**config.mk**
```make
export PLATFORM = ihp-sg13g2
export DESIGN_NAME = print_line_collector
export DESIGN_NICKNAME = d
export VERILOG_FILES = /design/src/rtl/print_line_collector_pkg.sv /design/src/rtl/print_line_collector_line_buf_mem.sv /design/src/rtl/print_line_collector.sv
export SDC_FILE = /design/constraint.sdc
export NUM_CORES = 1
export LEC_CHECK = 0
export BUFFER_PORTS_ARGS = -buffer_cell sg13g2_buf_2
export CAP_MARGIN = 20
export CORE_AREA = 30 30 321 324
export DETAILED_ROUTE_END_ITERATION = 16
export DIE_AREA = 0 0 351 354
export PLACE_DENSITY = 0.87
export SYNTH_ARGS = -nofsm -noshare
export SYNTH_HDL_FRONTEND = slang
export SYNTH_SLANG_ARGS = --single-unit
export TNS_END_PERCENT = 1
```
**constraint.sdc**
```tcl
create_clock -name clk -period 2.9 [get_ports clk]
set_input_delay 0.435 -clock clk [delete_from_list [all_inputs] [get_ports clk]]
set_output_delay 0.435 -clock clk [all_outputs]
set_load 0.01 [all_outputs]
```
**src/rtl/print_line_collector_pkg.sv**
```systemverilog
// Shared constants and types for the print line collector.
// RULE_DETECT_EN (optional define) enables rule-line detection in the top level.
package print_line_collector_pkg;

    localparam int PRINT_LINE_LEN = 76;

    localparam logic [7:0] CH_LF     = 8'h0A;
    localparam logic [7:0] CH_CR     = 8'h0D;
    localparam logic [7:0] CH_SP     = 8'h20;
    localparam logic [7:0] CH_STAR   = 8'h2A;
    localparam logic [7:0] CH_DASH   = 8'h2D;
    localparam logic [7:0] CH_LOWBAR = 8'h5F;

    typedef enum logic {
        FILL = 1'b0,
        HOLD = 1'b1
    } line_col_state_t;

    function automatic logic is_rule_char(input logic [7:0] c);
        return (c == CH_STAR) || (c == CH_DASH) || (c == CH_LOWBAR);
    endfunction

endpackage

```
**src/rtl/print_line_collector_line_buf_mem.sv**
```systemverilog
// Line character storage: DEPTH x 8, one write port, registered read port.
// Out-of-range read addresses return zero; the caller masks them anyway.
module line_buf_mem #(
    parameter int DEPTH = 76,
    parameter int AW    = 7
) (
    input  logic          clk,
    input  logic          we,
    input  logic [AW-1:0] waddr,
    input  logic [7:0]    wdata,
    input  logic [AW-1:0] raddr,
    output logic [7:0]    rdata
);

    logic [7:0] mem_q [DEPTH];
    logic [7:0] rdata_q;

    always_ff @(posedge clk) begin
        if (we) begin
            mem_q[waddr] <= wdata;
        end
        if (int'(raddr) < DEPTH) begin
            rdata_q <= mem_q[raddr];
        end else begin
            rdata_q <= 8'h00;
        end
    end

    assign rdata = rdata_q;

endmodule

```
**src/rtl/print_line_collector.sv**
```systemverilog
// Collects an ASCII byte stream into LF- or width-terminated lines behind a random-access read port.
// Define RULE_DETECT_EN to flag lines made entirely of one of '*', '-', '_'.
module print_line_collector
    import print_line_collector_pkg::*;
#(
    parameter int  LINE_LEN     = PRINT_LINE_LEN,
    parameter int  RULE_MIN_LEN = 8,
    localparam int LEN_W        = $clog2(LINE_LEN + 1)
) (
    input  logic             clk,
    input  logic             rst,
    input  logic             ch_valid,
    input  logic [7:0]       ch_data,
    output logic             ch_ready,
    output logic             line_valid,
    output logic [LEN_W-1:0] line_len,
    output logic             line_wrapped,
    input  logic [LEN_W-1:0] rd_addr,
    output logic [7:0]       rd_data,
    input  logic             line_ack,
    output logic             line_rule,
    output logic [7:0]       line_rule_ch
);

    line_col_state_t  state_q, state_d;
    logic [LEN_W-1:0] wr_ptr_q, wr_ptr_d;
    logic [LEN_W-1:0] len_q, len_d;
    logic             wrapped_q, wrapped_d;
    logic             ready_q, ready_d;
    logic             rd_valid_q;
    logic             rd_hit_q;
    logic             mem_we;
    logic             accept;
    logic [7:0]       mem_rdata;

    // ready_q is a registered copy of "next state is FILL", so it stays low
    // for the first cycle after reset release and the cycle after completion.
    assign accept = ch_valid && ready_q;

    always_comb begin
        state_d   = state_q;
        wr_ptr_d  = wr_ptr_q;
        len_d     = len_q;
        wrapped_d = wrapped_q;
        mem_we    = 1'b0;
        case (state_q)
            FILL: begin
                if (accept) begin
                    if (ch_data == CH_LF) begin
                        len_d     = wr_ptr_q;
                        wrapped_d = 1'b0;
                        state_d   = HOLD;
                    end else if (ch_data != CH_CR) begin
                        mem_we   = 1'b1;
                        wr_ptr_d = wr_ptr_q + 1'b1;
                        if (wr_ptr_q == LEN_W'(LINE_LEN - 1)) begin
                            len_d     = LEN_W'(LINE_LEN);
                            wrapped_d = 1'b1;
                            state_d   = HOLD;
                        end
                    end
                end
            end
            HOLD: begin
                if (line_ack) begin
                    state_d  = FILL;
                    wr_ptr_d = '0;
                end
            end
            default: state_d = FILL;
        endcase
        ready_d = (state_d == FILL);
    end

    always_ff @(posedge clk or posedge rst) begin
        if (rst) begin
            state_q    <= FILL;
            wr_ptr_q   <= '0;
            len_q      <= '0;
            wrapped_q  <= 1'b0;
            ready_q    <= 1'b0;
            rd_valid_q <= 1'b0;
            rd_hit_q   <= 1'b0;
        end else begin
            state_q    <= state_d;
            wr_ptr_q   <= wr_ptr_d;
            len_q      <= len_d;
            wrapped_q  <= wrapped_d;
            ready_q    <= ready_d;
            rd_valid_q <= 1'b1;
            rd_hit_q   <= (rd_addr < len_q);
        end
    end

    line_buf_mem #(
        .DEPTH (LINE_LEN),
        .AW    (LEN_W)
    ) u_mem (
        .clk   (clk),
        .we    (mem_we),
        .waddr (wr_ptr_q),
        .wdata (ch_data),
        .raddr (rd_addr),
        .rdata (mem_rdata)
    );

    assign ch_ready     = ready_q;
    assign line_valid   = (state_q == HOLD);
    assign line_len     = len_q;
    assign line_wrapped = wrapped_q;
    // rd_valid_q keeps rd_data at zero until the first read after reset.
    assign rd_data      = !rd_valid_q ? 8'h00 : (rd_hit_q ? mem_rdata : CH_SP);

`ifdef RULE_DETECT_EN
    logic       rule_ok_q, rule_ok_d;
    logic [7:0] first_ch_q, first_ch_d;
    logic       line_rule_q, line_rule_d;
    logic [7:0] rule_ch_q, rule_ch_d;

    always_comb begin
        rule_ok_d   = rule_ok_q;
        first_ch_d  = first_ch_q;
        line_rule_d = line_rule_q;
        rule_ch_d   = rule_ch_q;
        if (mem_we) begin
            if (wr_ptr_q == '0) begin
                rule_ok_d  = is_rule_char(ch_data);
                first_ch_d = ch_data;
            end else begin
                rule_ok_d = rule_ok_q && (ch_data == first_ch_q);
            end
        end
        if (state_q == FILL && state_d == HOLD) begin
            if (rule_ok_d && (len_d >= LEN_W'(RULE_MIN_LEN))) begin
                line_rule_d = 1'b1;
                rule_ch_d   = first_ch_d;
            end else begin
                line_rule_d = 1'b0;
                rule_ch_d   = 8'h00;
            end
        end else if (state_q == HOLD && line_ack) begin
            line_rule_d = 1'b0;
            rule_ch_d   = 8'h00;
        end
    end

    always_ff @(posedge clk or posedge rst) begin
        if (rst) begin
            rule_ok_q   <= 1'b0;
            first_ch_q  <= 8'h00;
            line_rule_q <= 1'b0;
            rule_ch_q   <= 8'h00;
        end else begin
            rule_ok_q   <= rule_ok_d;
            first_ch_q  <= first_ch_d;
            line_rule_q <= line_rule_d;
            rule_ch_q   <= rule_ch_d;
        end
    end

    assign line_rule    = line_rule_q;
    assign line_rule_ch = rule_ch_q;
`else
    assign line_rule    = 1'b0;
    assign line_rule_ch = 8'h00;
`endif

endmodule

```
== Word-level counts from Yosys, hierarchy flattened ==
Memory sizes are Yosys's and may differ from the RTL's. A register that Yosys moved wholly into a read port is not among the register bits.
Index checks and enable logic that the tools add are counted.

* Add/subtract/negate cells: 1
* Magnitude comparators: 2
* Eq/ne operators: 7
* Mux-type cells: 25
* Bitwise logic cells: 2
* Reduce and logical (&&, ||, !) cells: 6

{| class="wikitable"
|+ Operators by type and width
! operator !! count
|-
| two-way mux 7 bit || 7
|-
| two-way mux 8 bit || 2
|-
| two-way mux 1 bit || 14
|-
| one-hot mux 7 bit (2 select lines) || 1
|-
| equality test 8 x 4 -> 1 bit, second input constant || 1
|-
| != test 2 bit, second input constant || 4
|-
| != test 8 x 4 -> 1 bit, second input constant || 1
|-
| AND reduction 4 bit || 2
|-
| adder 7 x 1 -> 7 bit, second input constant || 1
|-
| equality test 7 bit, second input constant || 1
|-
| less-than comparator 7 bit || 1
|-
| less-than comparator 7 bit, second input constant || 1
|-
| nonzero test 2 bit || 2
|-
| inverter 1 bit || 2
|-
| one-hot mux 1 bit (2 select lines) || 1
|-
| logical AND 1 bit || 1
|-
| logical NOT 1 bit || 1
|}

* Register bits after elaboration: 19
* Bits in writable memories: 608
* Output and inout bits: 27
* Word-level logic and storage cells: 51
* Memories kept: 1

{| class="wikitable"
|+ Memories
! memory !! depth !! bits a word !! rd ports !! clocked after memory_dff !! wr ports !! line !! text
|-
| u_mem.mem_q || 76 || 8 || 1 || 1 || 1 || print_line_collector_line_buf_mem.sv:15 || <nowiki>logic [7:0] mem_q [DEPTH];</nowiki>
|}

== Logic depth before layout (Yosys ltp) ==
Gate-level depths: netlist of run 1.

* Depth after elaboration: 7
* Depth in mapped cells: 12
* Depth with buffers taken out: 6

== Cells and area by module ==
Synthesis of run 1 repeated with hierarchy kept, for this count alone.

* Cells, all modules: 2101
* Area total of the unflattened synthesis: 55824.7 sq um

{| class="wikitable"
|+ Modules (own cells, without submodules)
! module !! times used !! cells an instance !! area each (sq um) !! sequential area each (sq um)
|-
| line_buf_mem || 1 || 1964 || 53803.7 || 30177.1
|-
| print_line_collector || 1 || 137 || 2021.0 || 930.8
|}

== Least setup slack after synthesis of run 1 ==
No wires, ideal clock.

* Path kind: input-to-reg
* From: input ch_data[0]
* To: memory u_mem.mem_q[18][3]
* Setup time: 0.122 ns
* Data arrival time: 1.530 ns
* Slack: 1.247 ns
* Stages on the path: 10
* Buffers on the path: 4
* Path through: buf_8 and2_2 mux2_1 a21o_1 buf_8 nor4_2 buf_4 nor2b_2 buf_8 mux2_1

* Longest elaborated chain between the ends: 7
* Elaborated cells between the ends (all ways): 8
* Classes of those cells: eq/ne: 2; mux: 6

{| class="wikitable"
|+ Ends and longest elaborated chain
! item !! line !! text
|-
| start, declared || print_line_collector.sv:13 || <nowiki>input logic [7:0] ch_data,</nowiki>
|-
| != test 8 x 4 -> 1 bit || print_line_collector.sv:53 || <nowiki>end else if (ch_data != CH_CR) begin</nowiki>
|-
| two-way mux 1 bit || print_line_collector.sv:53 ||
|-
| two-way mux 1 bit (*) || print_line_collector.sv:49 || <nowiki>if (ch_data == CH_LF) begin</nowiki>
|-
| two-way mux 1 bit (*) || print_line_collector.sv:48 || <nowiki>if (accept) begin</nowiki>
|-
| two-way mux 1 bit (*) || print_line_collector.sv:46 || <nowiki>case (state_q)</nowiki>
|-
| two-way mux 1 bit (*) || print_line_collector_line_buf_mem.sv:19 || <nowiki>if (we) begin</nowiki>
|-
| two-way mux 1 bit (implied by the code) (*) || print_line_collector_line_buf_mem.sv:20 || <nowiki>mem_q[waddr] <= wdata;</nowiki>
|-
| end, declared || print_line_collector_line_buf_mem.sv:15 ||
|}

Every way passes the cells marked *; elsewhere a longest branch is shown, timed or not.

== Worst setup path in the final report of run 1 ==
* From: input ch_data[0]
* To: memory u_mem.mem_q[57][5]

The elaborated chain is that of the path after synthesis.

==> results of run 1 <==
cells in the final DEF, fill, tap and decap left out, drive strengths merged, types with 12 or more instances in the layout:
cell type  instances
nor4              12
o21ai             40
nand2b            37
a221oi            18
inv               18
tiehi            617
nor3              19
nor2              53
nand2             66
mux2             647
and2              17
nand3             24
buf              367
nor2b             21
a21oi             26
mux4             150
a22oi             15
dfrbpq           635
logic make-up after synthesis:
| logic type | after synthesis | share of synthesized area |
|---|---|---|
| other cells | 2 | 0.0002622 |
| simple gates | 269 | 0.04323 |
| buf+inv | 271 | 0.05932 |
| flops | 635 | 0.5619 |
| mux | 797 | 0.3153 |
| compound gates | 105 | 0.01995 |
state kept, by name, indices dropped and copies added, names as in the netlist:
name and flops:
line_wrapped 1, u_mem.rdata 8, wr_ptr_q 7, ch_ready 1, rd_valid_q 1, rd_hit_q 1, line_len 7, u_mem.mem_q 608
line_valid 1
worst max path at each step:
stage | from | endpoint | cells after the start | slack (ns)
after floorplan | ch_data[0] | u_mem.mem_q[18][3] | 10 | 1.25
after global placement | ch_data[0] | u_mem.mem_q[57][7] | 10 | 0.41
after detailed placement | ch_data[0] | u_mem.mem_q[57][4] | 10 | 0.38
after CTS | ch_data[0] | u_mem.mem_q[57][5] | 10 | 0.72
after global routing | ch_data[0] | u_mem.mem_q[60][2] | 10 | 0.58
final | ch_data[0] | u_mem.mem_q[57][5] | 10 | 0.66
final cells by class:
cell class,instances,area [um2],share of cell area
timing repair buffer,269,2132,0.03369
sequential,635,31110,0.4916
tie,626,4543,0.07180
clock buffer,98,4445,0.07025
inverter,18,97.98,0.001548
multi-input combinational,1171,20950,0.3311
worst register-to-register path, stage by stage (launching register included):
cell	delay (ns)
dfrbpq_1	0.18
buf_1	0.18
buf_1	0.18
nand2b_1	0.15
nor3_1	0.45
nand2_1	0.60
mux2_1	0.25
Yosys cell counts (2+ instances only):
master	count	share of area
nor3_1	16	0.0026
dfrbpq_1	635	0.56
buf_4	65	0.017
o21ai_1	40	0.0066
nand2_1	60	0.0079
a221oi_1	18	0.0047
a21o_1	6	0.0014
or3_1	4	0.00092
nand3_1	24	0.0039
nand2_2	6	0.0012
nor2b_2	4	0.00092
nor3_2	3	0.00088
nand3b_1	2	0.00046
a22oi_1	15	0.0029
nor2b_1	17	0.0028
a21oi_1	25	0.0041
or2_1	4	0.00066
buf_8	44	0.019
buf_1	96	0.013
inv_1	18	0.0018
mux2_1	647	0.21
nor2_1	49	0.0064
nor4_1	10	0.0020
buf_16	2	0.0016
nand2b_1	36	0.0059
nor4_2	2	0.00079
nor2_2	4	0.00079
buf_2	46	0.0075
and2_1	16	0.0026
nand4_1	8	0.0016
mux4_1	150	0.10
per-layer routing:
layer / vias to the layer above / global-route usage / part of all wire
Metal5: - / 0.001734 / 0.0055
Metal4: 33 / 0.007289 / 0.049
Metal3: 621 / 0.1727 / 0.43
Metal2: 8785 / 0.2625 / 0.51
Metal1: 9028 / - / -
power by group through the flow:
stage               clock network (mW)  registers [mW]  logic [mW]
floorplan                            0            13.4        1.54
global placement                     0            13.5        1.83
detailed placement                   0            13.6        1.88
CTS                               7.46            13.5        1.91
global route                      7.75            13.5        2.07
finish                            7.45            13.5        1.94
metrics by stage:
step / area, um2 / power (mW) / worst slack [ns]
after floorplan: 59890 / 14.95 / 1.247
after global placement: 58830 / 15.33 / 0.4066
after detailed placement: 58830 / 15.44 / 0.3808
after CTS: 63280 / 22.84 / 0.7189
after global routing: 63280 / 23.35 / 0.5803
final: 63280 / 22.88 / 0.6579
==> qor.csv, run 1 <==
stage,metric,value,unit
clock_tree,postCtsSetupBuffers,0,
sta,fin_crit_sh,0.7731,
sta,setup_viol,0,
logic_synthesis,synthFlopType,dfrbpq_1,
min_path,holdPathStages,2,
power_and_ir_drop,sequentialPowerShare,0.589,
route,ant_nets,0,
worst_setup_path,start_kind,input port,
global_route,antenna_found_initial,0,
finish,fin_cells,2817,
power_and_ir_drop,combPwrFrac,0.085,
sta,tightest_slew,0.6757,ns
clock_tree,htreeDepth,4,
worst_setup_path,cpMostUsedCell,buf_1,
logic_synthesis,ys_types,38,
die,core.rowCount,77,
worst_setup_path,rr_startpoint,wr_ptr_q[0],
sta,slew_viol_final,0,
sta,timing.final.hold_violations,0,
logic_synthesis,ys_warn_count,1,
sta,setup_tns,0,ns
finish,utilization,0.7487,
power_and_ir_drop,power.density,361.6,mW/mm2
sta,rsz0062_at_grt,no,
worst_setup_path,path_cells,"buf_2, buf_1, and2_2, mux2_1, a21o_1, buf_1, nor2_2, buf_1, nand3_1, mux2_1",
sta,drv_fanout,1,
sta,min_period,2.242,ns
route,wl_metal3,45.64,mm
route,routed_wl,105.3,mm
worst_setup_path,critPathMaxStageDelay,0.53,ns
global_route,grt_use_total,0.1089,
place,io_buffer_count,36,
outcome,outcome,finished with violations,
global_route,grt_max_degree,17,
clock_tree,clk_pin_slew,0.02,ns
route,vias_per_cell,6.556,
finish,nNetsFinal,2837,
logic_synthesis,ys_seq_elements,635,
finish,drive_gt1_frac,0.06283,
clock_tree,numCtsBuffers,97,
worst_setup_path,crit_required,3.12,ns
worst_setup_path,cp_top_family,simple AND/OR/NAND/NOR gates,
route,drtIter0Drc,1194,
logic_synthesis,syn_inst,2079,
die,die_height,354,um
global_route,grt_pass1_wl,155.9,mm
power_and_ir_drop,internal_power,19.06,mW
clock_tree,clock-sinks,635,
route,wl_metal2,53.97,mm
die,core_area,0.08452,mm2
worst_setup_path,critPathKind,in -> reg,
worst_setup_path,critPathBufInv,4,
route,vias,18467,
sta,slew_headroom,0.7305,
die,top_level_ports,46,
sta,fin_skew,0.01276,ns
global_route,grt_pass1_vias,19681,
outcome,violations,max-fanout violations,
worst_setup_path,worstRegToRegCells,6,
power_and_ir_drop,switchingPower,3.821,mW
route,first_pass_iters,4,
die,fp.dieW,351,um
worst_setup_path,cp_slowest_cell,nand3_1,
clock_tree,cts_resized,0,
die,taps,0,
clock_tree,cts_tree,built,
logic_synthesis,yosysSeqAreaShare,0.5619,
worst_setup_path,reg2reg_setup_slack,0.78,ns
finish,synthToLayoutAreaGrowth,14.31,%
worst_setup_path,reg2reg_to,u_mem.mem_q[1][5],
logic_synthesis,syn_area,0.05536,mm2
place,place.gp.congestion,0.5393,
min_path,min_to,line_wrapped,
place,dpl.hpwl,77.17,mm
run,cap_violations,0,
power_and_ir_drop,swShare,0.1670,
clock_tree,clock_latency,0.34,ns
min_path,hold_class,reg -> reg,
die,die_area,0.1243,mm2
sta,max_freq,446.0,MHz
worst_setup_path,critPathCaptureType,register,
route,wl_metal4,5.128,mm
sta,fin_hold_ws,0.3119,ns
clock_tree,cts.root.buffer_cell,buf_16,
clock_tree,postCtsHoldBufs,0,
power_and_ir_drop,p_leak,1816,nW
min_path,hp-start,line_wrapped,
logic_synthesis,synth.avg_cell_area,26.63,um2
route,drc,0,
worst_setup_path,crit_fanout,8,
place,place_inst,2719,
die,initial_core_util,0.6550,
power_and_ir_drop,peakVddDrop,6061,uV
clock_tree,clockBufferDepth,3,
worst_setup_path,crit_arrival,2.46,ns
finish,fillers,3042,
finish,n_antenna_cell,0,
power_and_ir_drop,clkPwrFrac,0.326,
global_route,grt_overflow,0,
route,routedWlPerCell,37.39,um
Power figures use the tool's default switching activity.
==> run 2, diff against run 1 <==
CORE_AREA = 30 30 330 333   (was 30 30 321 324)
DIE_AREA = 0 0 360 363   (was 0 0 351 354)
PLACE_DENSITY = 0.82   (was 0.87)
clock period = 2.2 ns   (was 2.9 ns; I/O delays follow)
==> run 2 against run 1 <==
  * Utilization shrank 4.5 points
  * Combinational power grew 32%
  * Total power grew 32%
  * Largest cell class unchanged
  * The run still ends with max-fanout violations unresolved
==> qor.csv, run 2 (synthesis results as in run 1) <==
stage,metric,value,unit,change
die,die_area,0.1307,mm2,+5.2%
die,taps,0,,unchanged
worst_setup_path,crit_arrival,2.12,ns,-0.34 ns
finish,largest_reg_flops,608,,unchanged
clock_tree,htreeDepth,4,,unchanged
die,top_level_ports,46,,unchanged
worst_setup_path,cp-startpoint,line_valid,,
place,place_inst,2759,,+1.5%
worst_setup_path,path_cells,"nand3b_1, a21o_1, buf_1, nor2_2, nand3_1, mux2_1",,
finish,drive_gt1_frac,0.07665,,+0.01382
worst_setup_path,reg2reg_to,u_mem.mem_q[60][5],,
clock_tree,postCtsSetupBuffers,0,,unchanged
min_path,hp-start,ch_data[0],,
sta,slew_headroom,0.7629,,+0.03240
clock_tree,numCtsBuffers,97,,unchanged
finish,layout_commonest_cell,mux2_1,,
sta,setup_viol,0,,unchanged
place,placed_area,0.05933,mm2,+0.85%
worst_setup_path,worstRegToRegCells,6,,unchanged
clock_tree,cts.root.buffer_cell,buf_16,,
min_path,holdPathStages,2,,unchanged
min_path,min_to,u_mem.mem_q[23][0],,
sta,fin_hold_ws,0.2453,ns,-0.06655 ns
worst_setup_path,critPathCaptureType,register,,
route,first_pass_iters,5,,+1
worst_setup_path,reg2reg_setup_slack,0.29,ns,-0.49 ns
place,io_buffer_count,36,,unchanged
clock_tree,postCtsHoldBufs,0,,unchanged
clock_tree,clock_latency,0.34,ns,about the same
sta,rsz0062_at_grt,no,,
finish,synthToLayoutAreaGrowth,15.21,%,
die,die_height,363,um,+2.5%
worst_setup_path,critPathMaxStageDelay,0.54,ns,about the same
finish,final_area,0.06378,mm2,+0.79%
run,cap_violations,0,,unchanged
place,place.gp.congestion,0.5370,,-0.43%
sta,min_period,1.911,ns,
clock_tree,clock-sinks,635,,unchanged
worst_setup_path,rr_startpoint,line_valid,,
finish,fin_cells,2857,,+1.4%
route,vias_per_cell,6.491,,-0.99%
worst_setup_path,crit_fanout,8,,unchanged
worst_setup_path,cp_top_family,simple AND/OR/NAND/NOR gates,,
sta,fin_crit_sh,0.8687,,
worst_setup_path,critPathBufInv,1,,-3
power_and_ir_drop,power.density,473.2,mW/mm2,+31%
global_route,grt_max_degree,17,,unchanged
min_path,hold_class,in -> reg,,
clock_tree,clk_pin_slew,0.02,ns,about the same
global_route,grt_pass1_wl,155.7,mm,-0.11%
worst_setup_path,cp_slowest_cell,nand3_1,,
finish,layout_common_cells,"mux2_1 (647), dfrbpq_1 (635), tiehi (617)",,
finish,fillers,3534,,+16%
sta,setup_tns,0,ns,unchanged
sta,tightest_slew,0.5944,ns,-0.08124 ns
die,initial_core_util,0.6112,,-0.04376
finish,n_antenna_cell,0,,unchanged
clock_tree,cts_tree,built,,
route,routed_wl,104.8,mm,-0.53%
global_route,grt_overflow,0,,unchanged
finish,regMostFlops,u_mem.mem_q,,
sta,max_freq,523.2,MHz,
global_route,grt_use_total,0.1026,,-0.006294
worst_setup_path,start_kind,register,,
sta,timing.final.hold_violations,0,,unchanged
outcome,violations,max-fanout violations,,
route,routedWlPerCell,36.67,um,-1.9%
sta,fin_skew,0.01109,ns,-0.001670 ns
power_and_ir_drop,peakVddDrop,9696,uV,+60%
clock_tree,clockBufferDepth,3,,unchanged
outcome,outcome,finished with violations,,
route,ant_nets,0,,unchanged
die,fp.dieW,360,um,+2.6%
finish,nNetsFinal,2877,,+1.4%
global_route,antenna_found_initial,0,,unchanged
die,core_area,0.09057,mm2,+7.2%
die,core.rowCount,80,,+3.9%
power_and_ir_drop,p_leak,2156,nW,+19%
place,dpl.hpwl,78.39,mm,+1.6%
route,vias,18544,,+0.42%
worst_setup_path,crit_required,2.41,ns,-0.71 ns
clock_tree,cts_resized,0,,unchanged
sta,drv_fanout,1,,unchanged
route,drc,0,,unchanged
route,drtIter0Drc,1103,,-7.6%
worst_setup_path,critPathKind,reg -> reg,,
global_route,grt_pass1_vias,19759,,+0.40%
sta,slew_viol_final,0,,unchanged
[run 2: cell count changes in the layout (fill, tap and decap cells not counted), sizes merged]
cell	change
buf	+40
[run 2: how the worst max path moves through the flow]
stage	endpoint	slack [ns]	depth (start not counted)
after floorplan	u_mem.mem_q[18][1]	0.65	10
after global placement	u_mem.rdata[7]	0.10	7
after detailed placement	u_mem.rdata[7]	0.1	8
after CTS	u_mem.mem_q[48][2]	0.34	6
after global routing	u_mem.mem_q[60][5]	0.16	6
final	u_mem.mem_q[60][5]	0.29	6
[run 2: per-layer routing]
| layer | part of all wire | vias up | track usage | wire [um] |
|---|---|---|---|---|
| Metal4 | 0.036 | 25 | 0.003442 | 3760 |
| Metal1 | - | 9117 | - | - |
| Metal3 | 0.44 | 506 | 0.1654 | 46220 |
| Metal5 | 0.0069 | - | 0.002394 | 723 |
| Metal2 | 0.52 | 8896 | 0.2477 | 54060 |
[run 2: report_power, final]
group | switching (mW) | internal (mW) | total (mW)
Sequential | 0.475 | 17.3 | 17.8
Clock | 3.36 | 6.47 | 9.83
Combinational | 1.20 | 1.37 | 2.57
Total | 5.04 | 25.1 | 30.2
[run 2: cell type report]
cell class              instances  area [um2]  share of cell area
flip-flops and latches        635       31110              0.4878
clock buffers                  98        4445             0.06970
repair buffers                309        2631             0.04125
inverters                      18       97.98            0.001536
multi-input cells            1171       20950              0.3285
tie cells                     626        4543             0.07124
[run 2: worst register-to-register path: stages (launching register included)]
cell	delay (ns)
dfrbpq_1	0.17
nand3b_1	0.26
a21o_1	0.21
buf_1	0.18
nor2_2	0.19
nand3_1	0.54
mux2_1	0.24
[run 2: stage by stage]
step,setup slack [ns],power [mW],util
floorplan,0.6524,19.71,-
global placement,0.1007,20.24,0.6551
detailed placement,0.09819,20.37,0.6551
CTS,0.3380,30.14,0.7041
global route,0.1614,30.82,0.7041
finish,0.2888,30.18,0.7041
==> run 3, diff against run 2 <==
PLACE_DENSITY = 0.84   (was 0.82)
==> run 3 against run 2 <==
  * The run still ends with max-fanout violations unresolved
  * Clock skew grew 0.0062 ns
  * Routed wire length grew 1.9%
  * Sequential share of layout area is essentially flat
  * First-iteration DRC count shrank 2.5%
  * Setup slack lost 0.15 ns
  * Fmax shrank 7.3%
  * Worst hold slack lost 0.0059 ns
  * Critical path depth grew 4
  * Non-clock buffer count shrank 17
  * Via count grew 1.3%
  * Total power grew 0.21%
  * Critical path type is now in -> reg
  * Highest routed layer unchanged
==> qor.csv, run 3 (synthesis results as in run 1) <==
stage,metric,value,unit,change
finish,regMostFlops,u_mem.mem_q,,
worst_setup_path,critPathMaxStageDelay,0.30,ns,-0.24 ns
finish,nNetsFinal,2860,,-0.59%
route,ant_nets,0,,unchanged
finish,fillers,3457,,-2.2%
clock_tree,cts_tree,built,,
worst_setup_path,crit_required,2.38,ns,-0.03 ns
place,place.gp.congestion,0.5622,,+4.7%
finish,n_antenna_cell,0,,unchanged
sta,drv_fanout,1,,unchanged
sta,slew_viol_final,0,,unchanged
route,routed_wl,106.8,mm,+1.9%
clock_tree,postCtsHoldBufs,0,,unchanged
route,vias,18776,,+1.3%
clock_tree,clock-sinks,635,,unchanged
power_and_ir_drop,peakVddDrop,14590,uV,+51%
finish,synthToLayoutAreaGrowth,15.12,%,about the same
clock_tree,cts_resized,0,,unchanged
clock_tree,htreeDepth,4,,unchanged
run,cap_violations,0,,unchanged
clock_tree,clockBufferDepth,3,,unchanged
route,routedWlPerCell,37.59,um,+2.5%
clock_tree,cts.root.buffer_cell,buf_16,,
die,initial_core_util,0.6112,,unchanged
route,first_pass_iters,4,,-1
finish,layout_commonest_cell,mux2_1,,
sta,rsz0062_at_grt,no,,
sta,tightest_slew,0.7710,ns,+0.1765 ns
outcome,outcome,finished with violations,,
global_route,grt_overflow,0,,unchanged
power_and_ir_drop,finalPower,30.25,mW,+0.21%
route,drtIter0Drc,1075,,-2.5%
die,die_area,0.1307,mm2,unchanged
global_route,grt_pass1_vias,19803,,+0.22%
power_and_ir_drop,internal_power,25.15,mW,about the same
worst_setup_path,cpMostUsedCell,mux4_1,,
power_and_ir_drop,switchingPower,5.094,mW,+1.1%
place,io_buffer_count,36,,unchanged
sta,setup_tns,0,ns,unchanged
sta,fin_hold_ws,0.2395,ns,-0.005866 ns
route,vias_per_cell,6.611,,+1.9%
die,core_area,0.09057,mm2,unchanged
worst_setup_path,crit_arrival,2.24,ns,+0.12 ns
die,top_level_ports,46,,unchanged
worst_setup_path,crit_fanout,8,,unchanged
clock_tree,clk_pin_slew,0.02,ns,about the same
global_route,antenna_found_initial,0,,unchanged
worst_setup_path,start_kind,input port,,
global_route,grt_pass1_wl,157.3,mm,+1.0%
worst_setup_path,cp_slowest_cell,mux4_1,,
worst_setup_path,critPathCaptureType,register,,
power_and_ir_drop,sequentialPowerShare,0.588,,about the same
place,pre_cts_ws,-0.1958,ns,-0.2940 ns
finish,layout_common_cells,"mux2_1 (647), dfrbpq_1 (635), tiehi (617)",,
place,placed_area,0.05928,mm2,about the same
die,core.rowCount,80,,unchanged
finish,drive_gt1_frac,0.07711,,+0.0004588
sta,setup_viol,0,,unchanged
global_route,grt_use_total,0.1043,,+0.001710
finish,fin_cells,2840,,-0.60%
worst_setup_path,cp_top_family,buffers and inverters,,
clock_tree,clock_latency,0.34,ns,about the same
die,die_height,363,um,unchanged
finish,largest_reg_flops,608,,unchanged
power_and_ir_drop,p_leak,2182,nW,+1.2%
sta,max_freq,485.0,MHz,-7.3%
worst_setup_path,path_cells,"buf_2, buf_4, buf_8, buf_1, mux4_1, mux4_1, nand2b_1, nand2_1, nand3_1, a221oi_1",,
min_path,hold_class,in -> reg,,
finish,final_area,0.06373,mm2,about the same
sta,timing.final.hold_violations,0,,unchanged
power_and_ir_drop,power.density,474.6,mW/mm2,+0.29%
sta,fin_crit_sh,0.9372,,+0.06844
power_and_ir_drop,swShare,0.1684,,+0.001544
outcome,violations,max-fanout violations,,
clock_tree,postCtsSetupBuffers,0,,unchanged
power_and_ir_drop,combPwrFrac,0.086,,about the same
sta,slew_headroom,0.6925,,-0.07041
clock_tree,numCtsBuffers,97,,unchanged
power_and_ir_drop,clkPwrFrac,0.326,,about the same
sta,min_period,2.062,ns,+0.1506 ns
die,fp.dieW,360,um,unchanged
sta,fin_skew,0.01725,ns,+0.006163 ns
worst_setup_path,critPathBufInv,4,,+3
die,taps,0,,unchanged
worst_setup_path,critPathKind,in -> reg,,
route,drc,0,,unchanged
place,place_inst,2742,,-0.62%
finish,utilization,0.7036,,about the same
global_route,grt_max_degree,17,,unchanged
sta,fin_ws,0.1382,ns,-0.1506 ns
place,dpl.hpwl,79.11,mm,+0.92%
[run 3: final cells by class]
cell class	instances	area, um2	share of cell area
sequential	635	31110	0.4881
multi-input combinational	1171	20950	0.3288
tie	626	4543	0.07129
clock buffer	98	4445	0.06975
timing repair buffer	292	2582	0.04051
inverter	18	97.98	0.001537
[run 3: final timing paths]
check	cells after the start	slack, ns	from	to
setup / recovery	10	0.14	rd_addr[0]	u_mem.rdata[0]
hold / removal	2	0.24	ch_data[7]	u_mem.mem_q[9][7]
setup reg to reg	8	0.25	ch_ready	u_mem.mem_q[3][0]
hold reg to reg	2	0.31	line_wrapped	line_wrapped
max in group asynchronous	3	1.53	rst	wr_ptr_q[6]
min in group asynchronous	2	0.29	rst	line_wrapped
[run 3: power by group through the flow]
| stage | clock [mW] | combinational, mW | sequential, mW |
|---|---|---|---|
| 2_1_floorplan | 0 | 2.03 | 17.7 |
| 3_3_place_gp | 0 | 2.44 | 17.8 |
| 3_5_place_dp | 0 | 2.51 | 17.9 |
| 4_1_cts | 9.87 | 2.54 | 17.8 |
| 5_1_grt | 10.3 | 2.76 | 17.8 |
| 6_report | 9.87 | 2.60 | 17.8 |
[run 3: routing by layer]
layer	track usage	vias to the layer above	routed length (um)
Metal4	0.002991	40	4430
Metal1	-	9094	-
Metal3	0.1671	616	46740
Metal5	0.002059	-	785
Metal2	0.2541	9026	54800
